==> src/rtl/off_on_switch_if.sv <==
// Off/on switch port bundle: timer inputs from the sequencer, switch drives back out.
interface off_on_switch_if;
    logic       state_start;
    logic [4:0] count;
    logic       sw_off;
    logic       sw_on;
    logic       off_on_done;
    logic       seq_err;

    modport master (
        output state_start, count,
        input  sw_off, sw_on, off_on_done, seq_err
    );

    modport slave (
        input  state_start, count,
        output sw_off, sw_on, off_on_done, seq_err
    );
endinterface

==> src/rtl/off_on_switch.sv <==
// T/R switch sequencer: sw_off from count==OFF_POINT, sw_on for ON_WIDTH cycles from count==ON_POINT.
// Latency: every output registered, one clk_sys edge after the deciding sample.
// No backpressure; optional dead time between phases under macro OFF_ON_DEADTIME_EN.
module off_on_switch #(
    parameter logic [4:0] OFF_POINT = 5'd4,
    parameter logic [4:0] ON_POINT  = 5'd20,
    parameter logic [7:0] ON_WIDTH  = 8'd16,
    parameter logic [3:0] DEADTIME  = 4'd2
) (
    input  logic          clk_sys,
    input  logic          rst_n,
    off_on_switch_if.slave sw
);
    localparam logic PARAMS_OK = (ON_POINT > OFF_POINT);

    typedef enum logic [2:0] {
        IDLE,
        ARMED,
        OFF_ACT,
`ifdef OFF_ON_DEADTIME_EN
        DEAD,
`endif
        ON_ACT,
        DONE
    } state_t;

    state_t     state;
    state_t     state_nxt;
    logic       start_q;
    logic       hist_vld;
    logic       start_rise;
    logic [7:0] on_cnt;
    logic [7:0] on_cnt_nxt;
    logic       off_q;
    logic       on_q;
    logic       done_q;
    logic       err_q;
    logic       off_nxt;
    logic       on_nxt;
    logic       done_nxt;
    logic       err_nxt;

`ifdef OFF_ON_DEADTIME_EN
    logic [3:0] dead_cnt;
    logic [3:0] dead_cnt_nxt;

    always_ff @(posedge clk_sys or negedge rst_n) begin
        if (!rst_n) begin
            dead_cnt <= 4'd0;
        end else begin
            dead_cnt <= dead_cnt_nxt;
        end
    end
`else
    logic unused_deadtime;
    assign unused_deadtime = ^DEADTIME;
`endif

    // hist_vld stops a start already high at reset release from looking like a rising edge
    assign start_rise = sw.state_start & ~start_q & hist_vld;

    always_ff @(posedge clk_sys or negedge rst_n) begin
        if (!rst_n) begin
            state    <= IDLE;
            start_q  <= 1'b0;
            hist_vld <= 1'b0;
            on_cnt   <= 8'd0;
            off_q    <= 1'b0;
            on_q     <= 1'b0;
            done_q   <= 1'b0;
            err_q    <= 1'b0;
        end else begin
            state    <= state_nxt;
            start_q  <= sw.state_start;
            hist_vld <= 1'b1;
            on_cnt   <= on_cnt_nxt;
            off_q    <= off_nxt;
            on_q     <= on_nxt;
            done_q   <= done_nxt;
            err_q    <= err_nxt;
        end
    end

    always_comb begin
        state_nxt  = state;
        on_cnt_nxt = on_cnt;
        off_nxt    = 1'b0;
        on_nxt     = 1'b0;
        done_nxt   = 1'b0;
        err_nxt    = 1'b0;
`ifdef OFF_ON_DEADTIME_EN
        dead_cnt_nxt = dead_cnt;
`endif
        case (state)
            IDLE: begin
                on_cnt_nxt = 8'd0;
`ifdef OFF_ON_DEADTIME_EN
                dead_cnt_nxt = 4'd0;
`endif
                if (start_rise) begin
                    if (PARAMS_OK) begin
                        state_nxt = ARMED;
                    end else begin
                        err_nxt = 1'b1;
                    end
                end
            end
            ARMED: begin
                if (!sw.state_start) begin
                    state_nxt = IDLE;
                end else if (sw.count == OFF_POINT) begin
                    state_nxt = OFF_ACT;
                    off_nxt   = 1'b1;
                end
            end
            OFF_ACT: begin
                off_nxt = 1'b1;
                if (!sw.state_start) begin
                    state_nxt = IDLE;
                    off_nxt   = 1'b0;
                    err_nxt   = 1'b1;
                end else if (sw.count == ON_POINT) begin
                    off_nxt = 1'b0;
`ifdef OFF_ON_DEADTIME_EN
                    state_nxt    = DEAD;
                    dead_cnt_nxt = 4'd1;
`else
                    state_nxt  = ON_ACT;
                    on_nxt     = 1'b1;
                    on_cnt_nxt = 8'd1;
`endif
                end else if (sw.count == 5'd0) begin
                    // timer restarted (or wrapped) before ON_POINT
                    state_nxt = IDLE;
                    off_nxt   = 1'b0;
                    err_nxt   = 1'b1;
                end
            end
`ifdef OFF_ON_DEADTIME_EN
            DEAD: begin
                if (!sw.state_start) begin
                    state_nxt = IDLE;
                    err_nxt   = 1'b1;
                end else if (dead_cnt >= DEADTIME) begin
                    state_nxt  = ON_ACT;
                    on_nxt     = 1'b1;
                    on_cnt_nxt = 8'd1;
                end else if (dead_cnt != 4'hF) begin
                    dead_cnt_nxt = dead_cnt + 4'd1;
                end
            end
`endif
            ON_ACT: begin
                on_nxt = 1'b1;
                if (!sw.state_start) begin
                    state_nxt = IDLE;
                    on_nxt    = 1'b0;
                    err_nxt   = 1'b1;
                end else if (on_cnt >= ON_WIDTH) begin
                    state_nxt = DONE;
                    on_nxt    = 1'b0;
                    done_nxt  = 1'b1;
                end else if (on_cnt != 8'hFF) begin
                    on_cnt_nxt = on_cnt + 8'd1;
                end
            end
            DONE: begin
                state_nxt  = IDLE;
                on_cnt_nxt = 8'd0;
            end
            default: begin
                state_nxt = IDLE;
            end
        endcase
    end

    assign sw.sw_off      = off_q;
    assign sw.sw_on       = on_q;
    assign sw.off_on_done = done_q;
    assign sw.seq_err     = err_q;
endmodule

==> src/flat_wrapper.sv <==
// flat-port wrapper written by rule: the top's interface ports become plain ports
module off_on_switch_flat 
#(
    parameter logic [4:0] OFF_POINT = 5'd4,
    parameter logic [4:0] ON_POINT  = 5'd20,
    parameter logic [7:0] ON_WIDTH  = 8'd16,
    parameter logic [3:0] DEADTIME  = 4'd2
)
  (clk_sys, rst_n, sw_state_start, sw_count, sw_sw_off, sw_sw_on, sw_off_on_done, sw_seq_err);
  off_on_switch_if sw_i ();
  input  logic clk_sys;
  input  logic rst_n;
  input wire logic [$bits(sw_i.state_start)-1:0] sw_state_start;
  input wire logic [$bits(sw_i.count)-1:0] sw_count;
  output wire logic [$bits(sw_i.sw_off)-1:0] sw_sw_off;
  output wire logic [$bits(sw_i.sw_on)-1:0] sw_sw_on;
  output wire logic [$bits(sw_i.off_on_done)-1:0] sw_off_on_done;
  output wire logic [$bits(sw_i.seq_err)-1:0] sw_seq_err;
  assign sw_i.state_start = sw_state_start;
  assign sw_i.count = sw_count;
  assign sw_sw_off = sw_i.sw_off;
  assign sw_sw_on = sw_i.sw_on;
  assign sw_off_on_done = sw_i.off_on_done;
  assign sw_seq_err = sw_i.seq_err;
  off_on_switch #(.OFF_POINT(OFF_POINT), .ON_POINT(ON_POINT), .ON_WIDTH(ON_WIDTH), .DEADTIME(DEADTIME)) u_core (.clk_sys(clk_sys), .rst_n(rst_n), .sw(sw_i));
endmodule
==> config.mk <==
export PLATFORM = asap7
export DESIGN_NAME = off_on_switch_flat
export DESIGN_NICKNAME = d
export VERILOG_FILES = /design/src/rtl/off_on_switch_if.sv /design/src/rtl/off_on_switch.sv /design/src/flat_wrapper.sv
export SDC_FILE = /design/constraint.sdc
export NUM_CORES = 1
export LEC_CHECK = 0
export ABC_CLOCK_PERIOD_IN_PS = 420
export BUFFER_PORTS_ARGS = -buffer_cell BUFx2_ASAP7_75t_R
export CELL_PAD_IN_SITES_DETAIL_PLACEMENT = 1
export CELL_PAD_IN_SITES_GLOBAL_PLACEMENT = 1
export CORE_MARGIN = 0.5
export CORE_UTILIZATION = 49
export CORNER = TC
export DETAILED_ROUTE_END_ITERATION = 8
export GPL_ROUTABILITY_DRIVEN = 0
export PLACE_DENSITY_LB_ADDON = 0.25
export RECOVER_POWER = 100
export SLEW_MARGIN = 20
export SYNTH_ARGS = -nofsm -noshare
export SYNTH_HDL_FRONTEND = slang
export SYNTH_SLANG_ARGS = --single-unit
==> constraint.sdc <==
# times in ps, capacitances in fF
create_clock -name clk_sys -period 420 [get_ports clk_sys]
set_input_delay 63 -clock clk_sys [delete_from_list [all_inputs] [get_ports clk_sys]]
set_output_delay 63 -clock clk_sys [all_outputs]
set_load 1 [all_outputs]
==> metrics.yaml, run 1 <==
grt:
  grt_usage_pct: 8.49
  use_m3_pct: 18.0
  overflow: 0
  busiest_layer: "M2"
  grt_util_m4_pct: 1.96
  grt_pass1_wl_um: 442
  use_m2_pct: 18.8
  grt_pass1_vias: 970
  grt_max_degree: 18
floorplan:
  coreArea_um2: 26.9
  die_y_um: 6.32
  start_util_pct: 51.7
  design.die.area_um2: 40.0
  io_pins: 12
  rows: 19
  die_w_um: 6.32
critical_path:
  crit_slowest_cell: "DFFASRHQNx1"
  worst-path-stages: 5
  cp-start-kind: "flip-flop"
  arrival_ps: 334
  r2r_slack_ps: 117
  critPathCaptureType: "flip-flop"
  reg2reg_to: "u_core.on_cnt[0]$_DFFE_PN0P_"
  r2r-start: "u_core.state[0]$_DFFE_PN0P_"
  path_buf_inv: 1
  critPathMaxFanout: 8
  critPathTopFamily: "compound AO/OA/AOI/OAI gates"
  cpPeakStageDelay_ps: 89
  critPathKind: "reg -> reg"
  critPathRequiredTime_ps: 451
  cp_cell_sequence: "INVx1, AND4x2, AO221x1, OA211x2, AO21x2"
  r2r.worst_path.cells: 5
clock_network:
  numCtsBuffers: 3
  h-tree-depth: 1
  cts.clk_slew.worst_paths_ps: 32
  cts.sink_count: 17
  post-cts-setup-buffer-count: 0
  clockRootBuffer: "BUFx2"
  clock_latency_ps: 46
  post_cts_resized: 0
  cts_tree: "built"
  cts_hold_buf: 0
  cts_buffer_depth: 2
sta:
  period_share_pct: 72.2
  min_period_ps: 303
  finalClockSkew_ps: 5.01
  slew_headroom_pct: 77.3
  tightestPinTransition_ps: 72.6
  final_hold_viol_count: 0
  setup_violations: 0
  rsz0062_at_grt: "false"
  fin_ws_ps: 117
  slew_viol_final: 0
  max_freq_mhz: 3300
  finalSetupTns_ps: 0
power:
  p_leak_nw: 10.3
  power_density_nw_per_um2: 9970
  p_sw_mw: 0.0677
  clkPwrFrac_pct: 19.7
  netSwitchingFraction_pct: 40.7
  comb_power_share_pct: 48.9
  p_int_mw: 0.0984
  seq_power_share_pct: 31.4
  peakVddDrop_uv: 6110
  power.total_mw: 0.166
drt:
  drtAntennaViolNets: 0
  vias: 1023
  drc: 0
  drt-initial-drc-count: 36
  drt_pass1_iterations: 2
  wirelength_um: 263
  drt-vias-per-instance: 6.16
  wl_per_cell_um: 1.58
worst_hold_path:
  min_path_type: "in -> async"
logic_synthesis:
  ys_top_cells_by_area: "DFFASRHQNx1, AND3x1, AO21x1"
  synth_top_area_share_pct: 46.4
  yosysTopAreaCell: "DFFASRHQNx1"
  synthFlopType: "DFFASRHQNx1"
  yosysSeqAreaShare_pct: 46.4
  ys_ff_latch: 17
  ys_async_sr_fraction_pct: 100
  syn_avg_cell_area_um2: 0.142
  synth_area_um2: 13.9
  yosys_warnings: 1
  postSynthCellCount: 98
  ys_types: 24
finish:
  drive_above_1_share_pct: 25.8
  final_common_cell: "TIEHIx1"
  final_cell_mix: "TIEHIx1, DFFASRHQNx1, INVx1"
  fin_nets: 137
  area_growth_pct: 20.1
  fill_cells: 202
  diodes: 0
placement:
  hpwl_um: 202
  placement.io_buffers: 11
  dpl_worst_slack_ps: 116
run:
  max-cap-violations: 0
status:
  status: "complete, no violations"
cell families after synthesis:
group | count (synthesis) | share of synthesized area [%]
other | 1 | 0.315
AND/OR/NAND/NOR | 38 | 27.4
AO/OA/AOI/OAI | 23 | 17.5
buffers and inverters | 18 | 7.14
flip-flops | 17 | 46.4
XOR/XNOR | 1 | 1.16
sequential cells by signal, summed over array words and instances, names as in the netlist:
name and cells:
u_core.sw.sw_on 1, u_core.start_q 1, u_core.hist_vld 1, u_core.on_cnt 8
u_core.state 3, u_core.sw.off_on_done 1, u_core.sw.sw_off 1, u_core.sw.seq_err 1
how the worst max path moves through the flow:
stage | startpoint | end
2_1_floorplan | sw_state_start | u_core.on_cnt[0]$_DFFE_PN0P_
3_3_place_gp | sw_state_start | u_core.on_cnt[0]$_DFFE_PN0P_
3_5_place_dp | sw_state_start | u_core.on_cnt[0]$_DFFE_PN0P_
4_1_cts | u_core.state[0]$_DFFE_PN0P_ | u_core.on_cnt[0]$_DFFE_PN0P_
5_1_grt | u_core.state[0]$_DFFE_PN0P_ | u_core.on_cnt[0]$_DFFE_PN0P_
6_report | u_core.state[0]$_DFFE_PN0P_ | u_core.on_cnt[0]$_DFFE_PN0P_
power groups by stage:
stage,logic [mW],clock network [mW],registers [mW]
2_1_floorplan,0.0742,0,0.0514
3_3_place_gp,0.0789,0,0.0530
3_5_place_dp,0.0808,0,0.0533
4_1_cts,0.0813,0.0327,0.0523
5_1_grt,0.0854,0.0344,0.0528
6_report,0.0812,0.0327,0.0523
metal layers:
metal  wire (um)  part of all wire (%)  vias to the layer above
M4            16                   6.1                       14
M3           143                    54                       53
M6             0                     0                        0
M1             -                     -                      379
M5             7                   2.7                        0
M2            95                    36                      577
M7             0                     0                        -
worst reg2reg max path: cells and delay by family (launching register included):
family                 cells  stage delay, ps
and+or+nand+nor            1              52
DFF                        1              89
AOI/OAI and AO/OA          3             101
buffers and inverters      1              48
Yosys cell counts, drive strengths merged, types with 3 or more instances:
master	n
NAND2	4
AND4	4
AND2	7
AO21	9
OR3	5
OA21	4
AND3	8
INV	16
DFFASRHQN	17
AO32	3
NOR2	5
stage by stage:
step	utilization (%)	instance area [um2]	hold WS (ps)	cells
after floorplan	-	14.6	41.8	115
after global placement	60.4	16.2	62.6	162
after detailed placement	60.4	16.2	63.7	162
after CTS	62.0	16.7	18.6	166
after global routing	62.0	16.7	17.5	166
final	62.0	16.7	17.5	166
layout make-up:
cell class | count | area, um2 | share of cell area, %
clock buffers | 4 | 0.423 | 2.54
inverters | 16 | 0.700 | 4.20
multi-input cells | 62 | 6.40 | 38.4
flip-flops and latches | 17 | 6.44 | 38.7
well taps | 38 | 1.11 | 6.65
tie cells | 18 | 0.787 | 4.72
repair buffers | 11 | 0.802 | 4.81
No activity file was read; power rests on OpenSTA's default activity.
==> run 2: changes to the inputs <==
--- a/config.mk
+++ b/config.mk
@@ -5,12 +5,13 @@
 export SDC_FILE = /design/constraint.sdc
 export NUM_CORES = 1
 export LEC_CHECK = 0
-export ABC_CLOCK_PERIOD_IN_PS = 420
+export ABC_AREA = 1
+export ABC_CLOCK_PERIOD_IN_PS = 280
 export BUFFER_PORTS_ARGS = -buffer_cell BUFx2_ASAP7_75t_R
 export CELL_PAD_IN_SITES_DETAIL_PLACEMENT = 1
 export CELL_PAD_IN_SITES_GLOBAL_PLACEMENT = 1
 export CORE_MARGIN = 0.5
-export CORE_UTILIZATION = 49
+export CORE_UTILIZATION = 47
 export CORNER = TC
 export DETAILED_ROUTE_END_ITERATION = 8
 export GPL_ROUTABILITY_DRIVEN = 0
==> constraint.sdc (replaced) <==
# times in ps, capacitances in fF
create_clock -name clk_sys -period 280 [get_ports clk_sys]
set_input_delay 42 -clock clk_sys [delete_from_list [all_inputs] [get_ports clk_sys]]
set_output_delay 42 -clock clk_sys [all_outputs]
set_load 1 [all_outputs]
==> run 2 against run 1 <==
Largest cell class is now multi-input gates. Critical endpoint is now u_core.on_cnt[6]$_DFFE_PN0P_. First-iteration DRC count fell by 97%. Synthesized cell count rose by 34%. Maximum frequency up 14%.
==> metrics.yaml, run 2 <==
critical_path:
  arrival_ps: 293
  critPathTopFamily: "simple AND/OR/NAND/NOR gates"
  critPathKind: "reg -> reg"
  worst-path-stages: 8
  critPathMaxFanout: 7
  cpPeakStageDelay_ps: 84
  startpoint: "u_core.state[1]$_DFFE_PN0P_"
  crit_slowest_cell: "DFFASRHQNx1"
  critPathRequiredTime_ps: 307
  crit_path_end: "u_core.on_cnt[6]$_DFFE_PN0P_"
  path_buf_inv: 2
  critPathCaptureType: "flip-flop"
  cp-start-kind: "flip-flop"
  cp_cell_sequence: "INVx4, NAND2x2, NOR2x2, NAND2x1, NAND2x1, NOR2x2, BUFx2, AOI21x1"
  reg2reg_to: "u_core.on_cnt[6]$_DFFE_PN0P_"
  r2r_slack_ps: 14
  r2r-start: "u_core.state[1]$_DFFE_PN0P_"
  r2r.worst_path.cells: 8
clock_network:
  clockRootBuffer: "BUFx2"
  post-cts-setup-buffer-count: 0
  cts.sink_count: 17
  post_cts_resized: 0
  cts_buffer_depth: 2
  numCtsBuffers: 3
  h-tree-depth: 1
  cts.clk_slew.worst_paths_ps: 31
  cts_tree: "built"
  clock_latency_ps: 45
  cts_hold_buf: 1
finish:
  reg_top3: "u_core.on_cnt: 8 flops, u_core.state: 3 flops"
  drive_above_1_share_pct: 22.8
  fill_cells: 269
  top_register: "u_core.on_cnt"
  area_growth_pct: 19.2
  diodes: 0
  multiInputGateArea_um2: 9.10
  final_cell_mix: "INVx1, BUFx2, TIEHIx1"
  seqCellArea_um2: 6.44
  largest_reg_flops: 8
  final_common_cell: "INVx1"
  fin_nets: 176
floorplan:
  rows: 22
  die_w_um: 7.06
  coreArea_um2: 35.6
  design.die.area_um2: 49.9
  io_pins: 12
  die_y_um: 7.06
  start_util_pct: 48.5
status:
  status: "complete, no violations"
power:
  p_leak_nw: 13.6
  peakVddDrop_uv: 3500
  power_density_nw_per_um2: 12700
drt:
  drt-vias-per-instance: 5.28
  vias: 1115
  drt_pass1_iterations: 2
  wl_m2_um: 109
  route.m3.wl_um: 153
  wl_per_cell_um: 1.33
  drtAntennaViolNets: 0
  wirelength_um: 281
  highest_layer: "M5"
  wl_m4_um: 13
  drc: 0
  drt-initial-drc-count: 1
sta:
  slew_viol_final: 0
  finalSetupTns_ps: 0
  tightestPinTransition_ps: 97.2
  final_hold_viol_count: 0
  hold_slack_ps: 4.61
  finalClockSkew_ps: 4.25
  min_period_ps: 266
  period_share_pct: 95.0
  max_freq_mhz: 3760
  setup_violations: 0
  rsz0062_at_grt: "false"
  slew_headroom_pct: 69.6
worst_hold_path:
  min_path_type: "in -> reg"
run:
  max-cap-violations: 0
grt:
  grt_pass1_wl_um: 482
  overflow: 0
  grt_max_degree: 18
  grt_pass1_vias: 1145
  grt_usage_pct: 7.96
logic_synthesis:
  yosys_warnings: 1
  yosysSeqAreaShare_pct: 37.3
  synthTopCellsByCount: "INVx1, DFFASRHQNx1, NAND2x1"
  ys_top_cells_by_area: "DFFASRHQNx1, OAI21x1, NAND2x1"
  yosysTopAreaCell: "DFFASRHQNx1"
  synth_most_common_cell: "INVx1"
  ys_types: 26
  postSynthCellCount: 131
  synthFlopType: "DFFASRHQNx1"
  synth_area_um2: 17.3
  ys_async_sr_fraction_pct: 100
  synth_top_area_share_pct: 37.3
  syn_avg_cell_area_um2: 0.132
  ys_ff_latch: 17
placement:
  hpwl_um: 237
  placement.io_buffers: 11
[run 2: report_power, final]
part | leakage, nW | internal [mW] | total [mW] | switching, mW
logic | 10.8 | 0.0515 | 0.154 | 0.102
clock network | 0.273 | 0.0146 | 0.0372 | 0.0226
registers | 2.52 | 0.0575 | 0.0703 | 0.0127
total | 13.6 | 0.124 | 0.261 | 0.138
[run 2: kinds of logic (layout without fill, tap and decap cells)]
family / after synthesis / after routing / share of synthesized area [%]
XOR/XNOR: 1 / 1 / 0.928
other: 1 / 18 / 0.253
flip-flops: 17 / 17 / 37.3
AO/OA/AOI/OAI: 28 / 28 / 18.3
buffers and inverters: 29 / 48 / 9.79
AND/OR/NAND/NOR: 55 / 55 / 33.4
[run 2: layer usage]
layer,vias to the layer above,global-route usage (%)
M3,31,17.5
M4,6,2.11
M7,-,0
M1,463,-
M2,615,16.5
M6,0,0
M5,0,2.51
[run 2: worst min-delay path by stage]
stage / startpoint / endpoint / slack, ps / cells after the start
final: sw_state_start / u_core.start_q$_DFF_PN0_ / 5 / 1
after floorplan: rst_n / u_core.hist_vld$_DFF_PN0_ / 21 / 0
after global placement: rst_n / u_core.sw.sw_on$_DFF_PN0_ / 54 / 1
after detailed placement: rst_n / u_core.sw.sw_on$_DFF_PN0_ / 54 / 1
after CTS: sw_state_start / u_core.start_q$_DFF_PN0_ / 5 / 1
after global routing: sw_state_start / u_core.start_q$_DFF_PN0_ / 4 / 1
[run 2: final cells by class]
| class | instances | share of cell area (%) |
|---|---|---|
| repair buffers | 18 | 6.66 |
| tie cells | 18 | 3.82 |
| flip-flops and latches | 17 | 31.3 |
| multi-input cells | 84 | 44.2 |
| well taps | 44 | 6.23 |
| clock buffers | 4 | 1.42 |
| inverters | 26 | 6.37 |
[run 2: per-stage QoR]
| stage | util, % | power, mW | setup WS, ps | area, um2 | cells |
|---|---|---|---|---|---|
| detailed placement | 56.9 | 0.228 | 14.3 | 20.3 | 206 |
| global placement | 56.9 | 0.225 | 18.7 | 20.3 | 206 |
| CTS | 57.9 | 0.265 | 13.8 | 20.6 | 211 |
| finish | 57.8 | 0.261 | 13.9 | 20.6 | 211 |
| global route | 57.8 | 0.273 | 3.25 | 20.6 | 211 |
| floorplan | - | 0.208 | 14.7 | 18.0 | 148 |
==> run 3: changes to the inputs <==
--- a/config.mk
+++ b/config.mk
@@ -10,7 +10,7 @@
 export BUFFER_PORTS_ARGS = -buffer_cell BUFx2_ASAP7_75t_R
 export CELL_PAD_IN_SITES_DETAIL_PLACEMENT = 1
 export CELL_PAD_IN_SITES_GLOBAL_PLACEMENT = 1
-export CORE_MARGIN = 0.5
+export CORE_MARGIN = 3
 export CORE_UTILIZATION = 47
 export CORNER = TC
 export DETAILED_ROUTE_END_ITERATION = 8
==> run 3 against run 2 <==
Non-clock buffer count rose by 1. Count of clock-buffer cells in the layout did not move. Clock power barely moved. Design area rose by 0.14%. Largest power group unchanged. Worst hold slack improved by 1.4 ps. Flip-flop and latch count did not move. Power rose by 1.7%. Final cell count fell by 0.47%. Combinational power rose by 3%.
==> metrics.yaml, run 3 (synthesis gave the netlist of run 2 again) <==
clock_network:
  clockRootBuffer: "BUFx2"
  numCtsBuffers: 3
  cts_buffer_depth: 2
  clock_latency_ps: 45
  cts_tree: "built"
  cts.sink_count: 17
  h-tree-depth: 1
  post_cts_resized: 0
  cts.clk_slew.worst_paths_ps: 30
grt:
  overflow: 0
  grt_pass1_wl_um: 525
  grt_max_degree: 18
  grt_usage_pct: 2.77
  grt_pass1_vias: 1162
sta:
  slew_viol_final: 0
  finalSetupTns_ps: 0
  period_share_pct: 96.2
  max_freq_mhz: 3710
  finalClockSkew_ps: 3.58
  min_period_ps: 269
  fin_ws_ps: 10.6
  slew_headroom_pct: 69.7
  setup_violations: 0
  hold_slack_ps: 5.98
  tightestPinTransition_ps: 96.9
  final_hold_viol_count: 0
power:
  power_density_nw_per_um2: 12900
  p_leak_nw: 13.8
  peakVddDrop_uv: 3730
  power.total_mw: 0.266
drt:
  drc: 0
  vias: 1159
  drt-vias-per-instance: 5.52
  drt_pass1_iterations: 2
  wl_per_cell_um: 1.52
  drt-initial-drc-count: 15
  wirelength_um: 320
  drtAntennaViolNets: 0
floorplan:
  rows: 21
  die_w_um: 12.1
  design.die.area_um2: 146
  coreArea_um2: 34.0
  start_util_pct: 50.8
  die_y_um: 12.1
  io_pins: 12
critical_path:
  critPathRequiredTime_ps: 307
  r2r.worst_path.cells: 9
  critPathKind: "reg -> reg"
  worst-path-stages: 9
  cpPeakStageDelay_ps: 85
  critPathMaxFanout: 8
  arrival_ps: 297
  path_buf_inv: 2
  crit_slowest_cell: "DFFASRHQNx1"
  critPathTopFamily: "simple AND/OR/NAND/NOR gates"
  critPathCaptureType: "flip-flop"
  cp-start-kind: "flip-flop"
  cp_cell_sequence: "INVx4, NAND2x2, NOR2x2, NAND2x1, NAND2x1, NOR2x2, INVx5, OAI21x1, NAND2x2"
finish:
  diodes: 0
  stdcell_area_um2: 20.6
  largest_reg_flops: 8
  final_cell_mix: "INVx1, BUFx2, TIEHIx1"
  final_cells: 210
  final_common_cell: "INVx1"
  utilization_pct: 60.7
  area_growth_pct: 19.3
  reg_top3: "u_core.on_cnt: 8 flops, u_core.state: 3 flops"
  top_register: "u_core.on_cnt"
  fin_nets: 177
  drive_above_1_share_pct: 23.2
placement:
  dpl_worst_slack_ps: 9.64
  place_area_um2: 20.2
  placement.io_buffers: 11
  hpwl_um: 275
  placed_cells: 204
status:
  status: "complete, no violations"
worst_hold_path:
  whs_path_depth: 1
  min_path_type: "in -> reg"
run:
  max-cap-violations: 0
-- run 3: cell count changes in the layout (fill, tap and decap cells not counted) --
| cell | previous run | this run |
|---|---|---|
| BUFx3 | 4 | 5 |
-- run 3: area by class of cell --
type	instances	area (um2)
fillers	281	13.4
repair buffers	19	1.46
well taps	42	1.22
inverters	26	1.31
multi-input cells	84	9.10
flip-flops and latches	17	6.44
tie cells	18	0.787
clock buffers	4	0.292
-- run 3: routing by layer --
metal / vias up / track usage (%) / wire length [um]
M7: - / 0 / 0
M6: 0 / 0 / 0
M5: 0 / 1.04 / 12
M4: 10 / 1.32 / 25
M3: 26 / 5.62 / 158
M2: 658 / 5.45 / 123
M1: 465 / - / -
-- run 3: path summary, 6_finish.rpt --
kind / from / endpoint / slack (ps)
max in group asynchronous: rst_n / u_core.on_cnt[3]$_DFFE_PN0P_ / 244
min in group asynchronous: rst_n / u_core.state[0]$_DFFE_PN0P_ / 14
hold reg to reg: u_core.on_cnt[6]$_DFFE_PN0P_ / u_core.on_cnt[6]$_DFFE_PN0P_ / 56
hold / removal: sw_state_start / u_core.start_q$_DFF_PN0_ / 6
setup reg to reg: u_core.state[1]$_DFFE_PN0P_ / u_core.on_cnt[3]$_DFFE_PN0P_ / 11
setup / recovery: u_core.state[1]$_DFFE_PN0P_ / u_core.on_cnt[3]$_DFFE_PN0P_ / 11
-- run 3: power breakdown --
group / total [mW] / switching (mW) / internal (mW)
combinational: 0.158 / 0.104 / 0.0545
sequential: 0.0703 / 0.0127 / 0.0575
clock: 0.0372 / 0.0226 / 0.0146
total: 0.266 / 0.139 / 0.127
-- run 3: timing repair --
item	CTS	global route
hold endpoints to repair	12	0
hold buffers	1	0
setup buffers	0	1
setup endpoints to repair	0	4
-- run 3: worst reg2reg max path, delay by kind of cell, from the launching register on --
kind	cells	stage delay [ps]
AND/OR/NAND/NOR	6	113
buffers and inverters	2	38
AO/OA/AOI/OAI	1	16
flip-flops	1	85
